--- src/rtl/ternary_serial_addsub_if.sv ---
// Handshake and operand/result bundle for the digit-serial ternary add/subtract unit.
// Trit i of every word occupies bits [2i+1:2i] (2'b00=0, 2'b01=1, 2'b10=2).
interface ternary_serial_addsub_if #(
    parameter int TRITS = 4
);
    logic                 start;
    logic                 op;
    logic                 cin;
    logic [2*TRITS-1:0]   a;
    logic [2*TRITS-1:0]   b;
    logic                 busy;
    logic                 done;
    logic [2*TRITS-1:0]   result;
    logic                 cout;
    logic                 err;

    // Requester side: issues operands and start, observes status/result
    modport master (
        output start, op, cin, a, b,
        input  busy, done, result, cout, err
    );

    // Arithmetic unit side
    modport slave (
        input  start, op, cin, a, b,
        output busy, done, result, cout, err
    );
endinterface

--- src/rtl/ternary_serial_addsub.sv ---
// Digit-serial unbalanced-ternary add/subtract unit.
// One trit per clock, LSB first, through a single full add/subtract cell whose
// carry/borrow is held in a register between trits. Operands with an illegal
// 2'b11 trit are rejected immediately with err set.
module ternary_serial_addsub #(
    parameter int TRITS = 4
) (
    input  logic                   clk,
    input  logic                   rst,
    ternary_serial_addsub_if.slave bus
);

    localparam int W     = 2 * TRITS;
    localparam int IDX_W = (TRITS > 1) ? $clog2(TRITS) : 1;

    typedef enum logic [1:0] {
        IDLE = 2'd0,
        RUN  = 2'd1,
        DONE = 2'd2
    } state_t;

    state_t             state_q;
    logic [W-1:0]       a_q;
    logic [W-1:0]       b_q;
    logic               op_q;
    logic               carry_q;
    logic [IDX_W-1:0]   idx_q;
    logic [W-1:0]       result_q;
    logic               cout_q;
    logic               err_q;
    logic               busy_q;
    logic               done_q;

    logic [1:0]         x_d;
    logic [1:0]         y_d;
    logic [1:0]         digit_d;
    logic               carry_d;

    // True when any trit of the word carries the illegal code 2'b11
    function automatic logic has_illegal(input logic [W-1:0] w);
        for (int i = 0; i < TRITS; i++) begin
            if (w[2*i +: 2] == 2'b11) return 1'b1;
        end
        return 1'b0;
    endfunction

    // Full add/subtract cell: returns {carry_out, digit}.
    // Subtraction is biased by +3 so the intermediate stays non-negative:
    // a biased value below 3 means the true difference was negative (borrow).
    function automatic logic [2:0] trit_cell(input logic op, input logic [1:0] x,
                                             input logic [1:0] y, input logic c);
        logic [2:0] t;
        if (op) begin
            t = {1'b0, x} + {1'b0, y} + {2'b00, c};
            if (t >= 3'd3) return {1'b1, 2'(t - 3'd3)};
            else           return {1'b0, t[1:0]};
        end else begin
            t = {1'b0, x} + 3'd3 - {1'b0, y} - {2'b00, c};
            if (t < 3'd3)  return {1'b1, t[1:0]};
            else           return {1'b0, 2'(t - 3'd3)};
        end
    endfunction

    // Select the current trit pair and evaluate the cell against the carry register
    always_comb begin
        x_d                = 2'(a_q >> (2 * idx_q));
        y_d                = 2'(b_q >> (2 * idx_q));
        {carry_d, digit_d} = trit_cell(op_q, x_d, y_d, carry_q);
    end

    // Control FSM with registered status outputs and result accumulation
    always_ff @(posedge clk) begin
        if (rst) begin
            state_q  <= IDLE;
            busy_q   <= 1'b0;
            done_q   <= 1'b0;
            result_q <= '0;
            cout_q   <= 1'b0;
            err_q    <= 1'b0;
            idx_q    <= '0;
            carry_q  <= 1'b0;
        end else begin
            case (state_q)
                IDLE: begin
                    done_q <= 1'b0;
                    if (bus.start) begin
                        a_q      <= bus.a;
                        b_q      <= bus.b;
                        op_q     <= bus.op;
                        result_q <= '0;
                        cout_q   <= 1'b0;
                        err_q    <= 1'b0;
                        if (has_illegal(bus.a) || has_illegal(bus.b)) begin
                            err_q   <= 1'b1;
                            done_q  <= 1'b1;
                            state_q <= DONE;
                        end else begin
                            idx_q   <= '0;
                            carry_q <= bus.cin;
                            busy_q  <= 1'b1;
                            state_q <= RUN;
                        end
                    end
                end
                RUN: begin
                    // Unwritten trits are zero, so OR-ing the new digit in place is exact
                    result_q <= result_q | (W'(digit_d) << (2 * idx_q));
                    carry_q  <= carry_d;
                    idx_q    <= idx_q + 1'b1;
                    if (idx_q == IDX_W'(TRITS - 1)) begin
                        cout_q  <= carry_d;
                        busy_q  <= 1'b0;
                        done_q  <= 1'b1;
                        state_q <= DONE;
                    end
                end
                DONE: begin
                    done_q  <= 1'b0;
                    state_q <= IDLE;
                end
                default: begin
                    busy_q  <= 1'b0;
                    done_q  <= 1'b0;
                    state_q <= IDLE;
                end
            endcase
        end
    end

    assign bus.busy   = busy_q;
    assign bus.done   = done_q;
    assign bus.result = result_q;
    assign bus.cout   = cout_q;
    assign bus.err    = err_q;

endmodule

--- src/flat_wrapper.sv ---
// flat-port wrapper written by rule: the top's interface ports become plain ports
module ternary_serial_addsub_flat 
#(
    parameter int TRITS = 4
)
  (clk, rst, bus_start, bus_op, bus_cin, bus_a, bus_b, bus_busy, bus_done, bus_result, bus_cout, bus_err);
  ternary_serial_addsub_if #(.TRITS(TRITS)) bus_i ();
  input  logic clk;
  input  logic rst;
  input wire logic [$bits(bus_i.start)-1:0] bus_start;
  input wire logic [$bits(bus_i.op)-1:0] bus_op;
  input wire logic [$bits(bus_i.cin)-1:0] bus_cin;
  input wire logic [$bits(bus_i.a)-1:0] bus_a;
  input wire logic [$bits(bus_i.b)-1:0] bus_b;
  output wire logic [$bits(bus_i.busy)-1:0] bus_busy;
  output wire logic [$bits(bus_i.done)-1:0] bus_done;
  output wire logic [$bits(bus_i.result)-1:0] bus_result;
  output wire logic [$bits(bus_i.cout)-1:0] bus_cout;
  output wire logic [$bits(bus_i.err)-1:0] bus_err;
  assign bus_i.start = bus_start;
  assign bus_i.op = bus_op;
  assign bus_i.cin = bus_cin;
  assign bus_i.a = bus_a;
  assign bus_i.b = bus_b;
  assign bus_busy = bus_i.busy;
  assign bus_done = bus_i.done;
  assign bus_result = bus_i.result;
  assign bus_cout = bus_i.cout;
  assign bus_err = bus_i.err;
  ternary_serial_addsub #(.TRITS(TRITS)) u_core (.clk(clk), .rst(rst), .bus(bus_i));
endmodule
--- config.mk ---
export PLATFORM = asap7
export DESIGN_NAME = ternary_serial_addsub_flat
export DESIGN_NICKNAME = d
export VERILOG_FILES = /design/src/rtl/ternary_serial_addsub_if.sv /design/src/rtl/ternary_serial_addsub.sv /design/src/flat_wrapper.sv
export SDC_FILE = /design/constraint.sdc
export NUM_CORES = 1
export LEC_CHECK = 0
export BUFFER_PORTS_ARGS = -buffer_cell BUFx2_ASAP7_75t_R
export CAP_MARGIN = 5
export CORE_UTILIZATION = 49
export CORNER = TC
export DETAILED_ROUTE_END_ITERATION = 16
export PLACE_DENSITY = 0.72
export SYNTH_ARGS = -nofsm -noshare
export SYNTH_HDL_FRONTEND = slang
export SYNTH_SLANG_ARGS = --single-unit
--- constraint.sdc ---
# times in ps, capacitances in fF
create_clock -name clk -period 890 [get_ports clk]
set_clock_uncertainty 5 [all_clocks]
set_input_delay 178 -clock clk [delete_from_list [all_inputs] [get_ports clk]]
set_output_delay 178 -clock clk [all_outputs]
set_load 1 [all_outputs]
* Yosys cells after proc, flatten, opt, wreduce, memory -nomap -nowiden
Index checks and enable logic that the tools add are counted.
** Word-level totals
- Register bits after elaboration :: 34
- Input port bits :: 21
** Cells by class
- $add $sub $neg :: 8
- Order comparisons :: 2
- Equal/unequal tests :: 14
- Shifts and indexed selects :: 3
- Mux-type cells :: 96
- Bitwise logic cells :: 3
- Reduce and logical (&&, ||, !) cells :: 10
** Operators with widths (count)
- $mux 1 :: 80
- $eq 2x2->1 const B :: 10
- $pmux 8 s2 :: 1
- $shr 8x3->2 :: 2
- $mux 2 :: 5
- $mux 3 :: 3
- $reduce_and 3->1 :: 3
- $mux 8 :: 1
- $or 8x8->8 :: 1
- $pmux 2 s2 :: 2
- $shl 2x3->8 :: 1
- $pmux 1 s2 :: 3
- $reduce_and 2->1 :: 3
- $ne 2x2->1 const B :: 2
- $reduce_and 4->1 :: 1
- $sub 2x2->2 const B :: 2
- $add 2x2->3 :: 1
- $add 2x2->3 const B :: 1
- $add 3x1->3 :: 1
- $ge 3x2->1 const B :: 1
- $lt 3x2->1 const B :: 1
- $pmux 1 s3 :: 1
- $sub 3x1->3 :: 1
- $sub 3x2->3 :: 1
- 7 further kinds :: 8

* Logic depth before layout (Yosys ltp)
Gate-level depths: netlist (run 1).
- Depth after elaboration :: 28
- Mapped depth :: 14
- Depth with buffers taken out :: 12

* Worst setup path after synthesis (run 1)
No wires, ideal clock.
- Path type :: register -> register
- Start point :: register u_core.idx_q[0]
- End point :: register u_core.result_q[7], in the netlist u_core.bus.result[7]
- Arrival :: 450.8 ps
- Required time :: 878.5 ps
- Slack :: 427.7 ps
- Cell stages (with the launch flop) :: 15
- Clock period less this slack :: 462.3 ps
- Cells stage by stage :: DFFHQNx1 -> BUFx12f -> INVx8 -> BUFx12f -> AO211x2 -> OA21x2 -> XNOR2x2 -> OR2x2 -> FAx1 -> AND4x1 -> NOR2x1 -> OA21x2 -> AND5x1 -> OR3x1 -> AO32x2
** Between the ends
- Longest elaborated chain between the ends :: 10
** Ends and longest elaborated chain
- start, declared :: RTL line ternary_serial_addsub.sv:27 : logic [IDX_W-1:0] idx_q;
- start signal, assigned :: RTL line ternary_serial_addsub.sv:109 : idx_q <= idx_q + 1'b1;
- $shr 8x3->2 :: RTL line ternary_serial_addsub.sv:66 : x_d = 2'(a_q >> (2 * idx_q));
- $add 2x2->3 :: RTL line ternary_serial_addsub.sv:58 : t = {1'b0, x} + 3'd3 - {1'b0, y} - {2'b00, c};
- $sub 3x2->3 :: RTL line ternary_serial_addsub.sv:58
- $sub 3x1->3 :: RTL line ternary_serial_addsub.sv:58
- $lt 3x2->1 or $sub 2x2->2 (tied branches) :: RTL line ternary_serial_addsub.sv:59, ternary_serial_addsub.sv:60
- $mux 3 :: RTL line ternary_serial_addsub.sv:59 : if (t < 3'd3) return {1'b1, t[1:0]};
- $mux 3 :: RTL line ternary_serial_addsub.sv:53 : if (op) begin
- $shl 2x3->8 * :: RTL line ternary_serial_addsub.sv:107 : result_q <= result_q | (W'(digit_d) << (2 * idx_q));
- $or 8x8->8 * :: RTL line ternary_serial_addsub.sv:107
- $pmux 8 s2 * :: RTL line ternary_serial_addsub.sv:83 : case (state_q)
- end signal, assigned :: RTL line ternary_serial_addsub.sv:107
- end, declared :: RTL line ternary_serial_addsub.sv:28 : logic [W-1:0] result_q;
Mark *: on every way between the ends. The rest lies on a longest branch, timed or not.
A chain may end at the register's enable or synchronous reset.

* Worst setup path in the final report (run 1)
- Start point :: register u_core.idx_q[1]
- End point :: register u_core.result_q[7], in the netlist u_core.bus.result[7]
Same word-level chain as after synthesis.

==> results of run 1 <==
-- logic make-up (layout without fill, tap and decap cells) --
logic type / count (synthesis) / count (layout) / synth area share, %
simple gates: 75 / 75 / 23.6
fa+ha+maj: 3 / 3 / 2.14
xor+xnor: 4 / 4 / 2.24
buf+inv: 42 / 71 / 9.98
compound gates: 70 / 70 / 27.4
flops: 34 / 34 / 34.6
-- metal layers --
layer / vias to the layer above / share of wire [%] / wire [um] / global-route usage, %
M7: - / 0 / 0 / 0
M6: 0 / 0 / 0 / 0
M5: 0 / 4.7 / 23 / 2.79
M4: 26 / 7.8 / 38 / 2.13
M3: 111 / 44 / 216 / 12.3
M2: 1036 / 43 / 208 / 16.3
M1: 828 / - / - / -
-- cell type report --
| class | instances | area, um^2 |
|---|---|---|
| timing repair buffer | 33 | 2.42 |
| tap | 56 | 1.63 |
| clock buffer | 7 | 0.642 |
| multi-input combinational | 152 | 15.8 |
| clock inverter | 1 | 0.102 |
| fill | 307 | 25.6 |
| inverter | 30 | 1.41 |
| sequential | 34 | 9.91 |
-- cell usage after synthesis --
cell,count,area (um^2)
INVx1,29,1.27
DFFHQNx1,34,9.91
AOI21x1,1,0.117
AO32x1,6,0.700
NOR2x1,24,2.10
BUFx4f,1,0.117
AO221x1,1,0.146
OR4x1,3,0.306
AO32x2,1,0.131
OR2x2,5,0.437
XNOR2x2,3,0.481
AOI22x1,1,0.146
OAI21x1,3,0.350
AND5x1,1,0.117
NOR3x1,1,0.160
AND2x2,14,1.22
AO211x2,2,0.467
OA211x2,12,1.40
BUFx2,7,0.510
NAND2x1,12,1.05
AO21x1,26,2.27
BUFx12f,2,0.525
AND3x1,8,0.700
OR3x1,4,0.350
AO22x1,4,0.525
INVx8,1,0.146
OA221x2,2,0.467
OA21x2,11,1.12
XOR2x2,1,0.160
AND4x1,3,0.306
BUFx6f,2,0.292
FAx1,3,0.612
-- critical path: stages (launching register included) --
cell and delay [ps]:
DFFHQNx1 95, INVx1 57, OA211x2 64, NOR2x1 23, FAx1 114, INVx1 43
OA21x2 37, AND5x1 43, OR3x1 23, AO32x2 29
-- worst paths after layout --
path | start | to | cells past startpoint
setup / recovery | u_core.idx_q[1] | u_core.bus.result[7] | 9
hold / removal | u_core.bus.result[5] | u_core.bus.result[5] | 2
setup reg to reg | u_core.idx_q[1] | u_core.bus.result[7] | 9
hold reg to reg | u_core.bus.result[5] | u_core.bus.result[5] | 2
-- state kept, by name (all words and copies together), names as in the netlist --
name and count:
u_core.a_q 8, u_core.b_q 8, u_core.bus.busy 1, u_core.bus.cout 1, u_core.bus.done 1, u_core.bus.err 1, u_core.bus.result 8, u_core.carry_q 1
u_core.idx_q 2, u_core.op_q 1, u_core.state_q 2
-- power by group through the flow --
stage / registers [W] / logic, W / clock network (W)
floorplan: 0.0000722 / 0.000118 / 0
global placement: 0.0000758 / 0.000123 / 0
detailed placement: 0.0000757 / 0.000124 / 0
CTS: 0.0000737 / 0.000124 / 0.0000286
global route: 0.0000745 / 0.000130 / 0.0000300
finish: 0.0000735 / 0.000124 / 0.0000284
-- metrics by stage --
stage,setup slack (ps),util [%],hold WS (ps),instances
finish,345,55.5,61.5,313
global route,332,55.5,62.7,313
CTS,352,55.5,61.9,313
detailed placement,351,54.3,63.1,305
global placement,353,54.3,62.6,305
floorplan,428,-,64.1,228
==> impl_metrics.tcl, run 1 <==
set metrics [dict create \
    status "finished, final reports clean" \
    htreeDepth 2 \
    cts-root-buf "BUFx2" \
    grt_max_degree 35 \
    comb_power_share_pct 54.9 \
    ios 33 \
    dieArea_um2 93.0 \
    slew_violations 0 \
    p_total_w 0.000226 \
    cts_buffers 5 \
    grt_usage_pct 6.84 \
    initial_core_util_pct 49.7 \
    power_frac_clock_pct 12.6 \
    cp.arrival_ps 585 \
    tightest_slew_ps 186 \
    clkTransAtPathRegs_ps 36 \
    die_h_um 9.64 \
    powerDensity_mw_per_mm2 7070 \
    maxCapViolations 0 \
    power_switching_share_pct 39.4 \
    post-route-period-util_pct 61.2 \
    via_per_inst 6.39 \
    clock_latency_ps 54 \
    max-slew-margin-rel_pct 41.9 \
    dpl_cell_area_um2 31.2 \
    cts_tree "built" \
    cts_setup_buffers 0 \
    p_leak_nw 26.3 \
    hpwl_um 382 \
    period_needed_ps 545 \
    diodes 0 \
    wl_um 487 \
    via_count 2001 \
    setup_violations 0 \
    yosysSeqAreaShare_pct 34.6 \
    numClockSinks 34 \
    startpoint_type "flop" \
    gr-total-overflow 0 \
    seqPwrFrac_pct 32.5 \
    syn_inst 228 \
    tns_ps 0 \
    finalHoldViolations 0 \
    ys_types 32 \
    cts_resized 0 \
    layout_commonest_cell "BUFx2" \
    num-nets-final 280 \
    rows 28 \
    path_class "reg2reg" \
    final_cell_mix "BUFx2 (38), DFFHQNx1 (34), INVx1 (29)" \
    rrSetupSlack_ps 345 \
    synth.avg_cell_area_um2 0.126 \
    min_path_type "reg2reg" \
    intPower_w 0.000137 \
    holdBufCountCts 0 \
    coreArea_um2 57.6 \
    area_growth_pct 11.7 \
    clockBufferDepth 2 \
    first_iter_violations 34 \
    drc 0 \
    synth-seq-cells 34 \
    end_kind "flop" \
    crit_required_ps 930 \
    synth_fp_nets 252 \
    gp_congestion 0.542 \
    ant_nets 0 \
    die_x_um 9.64 \
    dr.pass1.iters 4 \
    syn_area_um2 28.6 \
    port_buffers 32 \
    drive_gt1_share_pct 36.2 \
    rsz0062_at_grt "false" \
    wl_per_cell_um 1.56 \
    p_sw_w 0.0000891 \
    maxClockFrequency_mhz 1830 \
    grt_pass1_vias 1861 \
    fin_area_um2 32.0 \
    grt_pass1_wl_um 810 \
    cp_max_fo 12 \
    yosys_warnings 1 \
    ir_drop_mv 1.32 \
]
No activity file was read; power rests on OpenSTA's default activity.
==> run 2: changes to the inputs <==
==> constraint.sdc (replaced) <==
# times in ps, capacitances in fF
create_clock -name clk -period 560 [get_ports clk]
set_clock_uncertainty 5 [all_clocks]
set_input_delay 112 -clock clk [delete_from_list [all_inputs] [get_ports clk]]
set_output_delay 112 -clock clk [all_outputs]
set_load 1 [all_outputs]
==> impl_metrics.tcl, run 2 (synthesized netlist as in run 1, its figures left out) <==
set metrics [dict create \
    drive_gt1_share_pct 36.7 \
    min_from "u_core.bus.result[5]" \
    maxClockFrequency_mhz 1980 \
    timing.rr.end "u_core.bus.result[7]" \
    layout_commonest_cell "BUFx2" \
    via_per_inst 6.66 \
    fin_util_pct 56.2 \
    grt_pass1_wl_um 862 \
    die_x_um 9.64 \
    port_buffers 32 \
    rows 28 \
    p_sw_w 0.000142 \
    setup_violations 0 \
    grt_max_degree 35 \
    numClockSinks 34 \
    clock_latency_ps 53 \
    cts_resized 0 \
    finalNonFillerCells 315 \
    fill_cells 330 \
    cp_max_fo 18 \
    final_cell_mix "BUFx2 (38), DFFHQNx1 (34), INVx1 (29)" \
    holdPathEnd "u_core.bus.result[5]" \
    tns_ps 0 \
    wl_um 503 \
    grt_pass1_vias 2008 \
    grt_usage_pct 7.31 \
    crit_required_ps 604 \
    tightest_slew_ps 130 \
    coreArea_um2 57.6 \
    end_kind "flop" \
    initial_core_util_pct 49.7 \
    rrSetupSlack_ps 55 \
    gp_congestion 0.519 \
    maxCapViolations 0 \
    path_class "reg2reg" \
    ir_drop_mv 2.40 \
    min_path_cells 2 \
    num-nets-final 282 \
    cp.arrival_ps 549 \
    powerDensity_mw_per_mm2 11400 \
    comb_power_share_pct 54.2 \
    ios 33 \
    max-slew-margin-rel_pct 59.4 \
    first_iter_violations 62 \
    power_switching_share_pct 38.4 \
    area_growth_pct 13.0 \
    ant_nets 0 \
    slew_violations 0 \
    r2r_cells 13 \
    status "finished, final reports clean" \
    clockBufferDepth 2 \
    intPower_w 0.000228 \
    holdBufCountCts 0 \
    cts_tree "built" \
    dr.pass1.iters 3 \
    finalHoldViolations 0 \
    seqPwrFrac_pct 31.0 \
    drc 0 \
    htreeDepth 2 \
    rsz0062_at_grt "false" \
    min_path_type "reg2reg" \
    startpoint_type "flop" \
    cts-root-buf "BUFx2" \
    wl_per_cell_um 1.60 \
    die_h_um 9.64 \
    p_leak_nw 27.1 \
    place_inst 307 \
    r2r-start "u_core.idx_q[0]" \
    diodes 0 \
    post-route-period-util_pct 90.2 \
    dieArea_um2 93.0 \
    via_count 2099 \
    hpwl_um 392 \
    clkTransAtPathRegs_ps 35 \
    period_needed_ps 505 \
    cts_buffers 5 \
    p_total_w 0.000370 \
    cts_setup_buffers 0 \
    gr-total-overflow 0 \
    power_frac_clock_pct 14.8 \
]
## run 2: cell types whose count changed in the layout (fill, tap and decap cells not counted), sizes merged
cell	before	now
BUF	40	42
## run 2: per-stage QoR
step | setup WS (ps) | hold slack, ps | instance area [um^2]
3_3_place_gp | 64.2 | 62.2 | 31.4
3_5_place_dp | 61.5 | 62.8 | 31.4
4_1_cts | 58.0 | 61.7 | 32.4
2_1_floorplan | 97.7 | 64.1 | 28.6
5_1_grt | 34.9 | 63.8 | 32.4
6_report | 54.9 | 61.7 | 32.4
## run 2: how the worst max path moves through the flow
stage / cells past startpoint / slack (ps) / end / startpoint
floorplan: 14 / 98 / u_core.bus.result[7] / u_core.idx_q[0]
global placement: 10 / 64 / u_core.bus.result[7] / u_core.idx_q[0]
detailed placement: 10 / 62 / u_core.bus.result[7] / u_core.idx_q[0]
CTS: 13 / 58 / u_core.bus.result[7] / u_core.idx_q[0]
global route: 10 / 35 / u_core.bus.result[7] / u_core.idx_q[0]
finish: 13 / 55 / u_core.bus.result[7] / u_core.idx_q[0]
## run 2: layer usage
| layer | wire length, um | global-route usage (%) | up-vias |
|---|---|---|---|
| M7 | 0 | 0 | - |
| M6 | 0 | 0 | 0 |
| M5 | 24 | 2.93 | 0 |
| M4 | 44 | 2.59 | 27 |
| M3 | 230 | 13.3 | 126 |
| M2 | 204 | 17.0 | 1114 |
| M1 | - | - | 832 |
## run 2: layout make-up
| cell class | instances | area [um^2] | area share [%] |
|---|---|---|---|
| clock buffers | 7 | 0.875 | 2.70 |
| clock inverters | 1 | 0.0729 | 0.225 |
| repair buffers | 35 | 2.60 | 8.02 |
| flip-flops and latches | 34 | 9.91 | 30.6 |
| inverters | 30 | 1.41 | 4.37 |
| multi-input cells | 152 | 15.8 | 49.0 |
| well taps | 56 | 1.63 | 5.05 |
## run 2: worst max-delay path, cell delays in order (launching register included)
cell and delay, ps:
DFFHQNx1 66, BUFx3 46, AND2x2 31, AO211x2 26
OA21x2 29, XNOR2x2 37, OR2x2 25, FAx1 43
AND4x1 43, NOR2x1 13, OA21x2 31, AND5x1 26
OR3x1 35, AO32x2 40
## run 2: power by group through the flow
stage	clock, W	sequential [W]	combinational [W]
detailed placement	0	0.000118	0.000200
floorplan	0	0.000115	0.000188
CTS	0.0000554	0.000115	0.000200
global placement	0	0.000118	0.000199
finish	0.0000547	0.000115	0.000201
global route	0.0000571	0.000116	0.000210
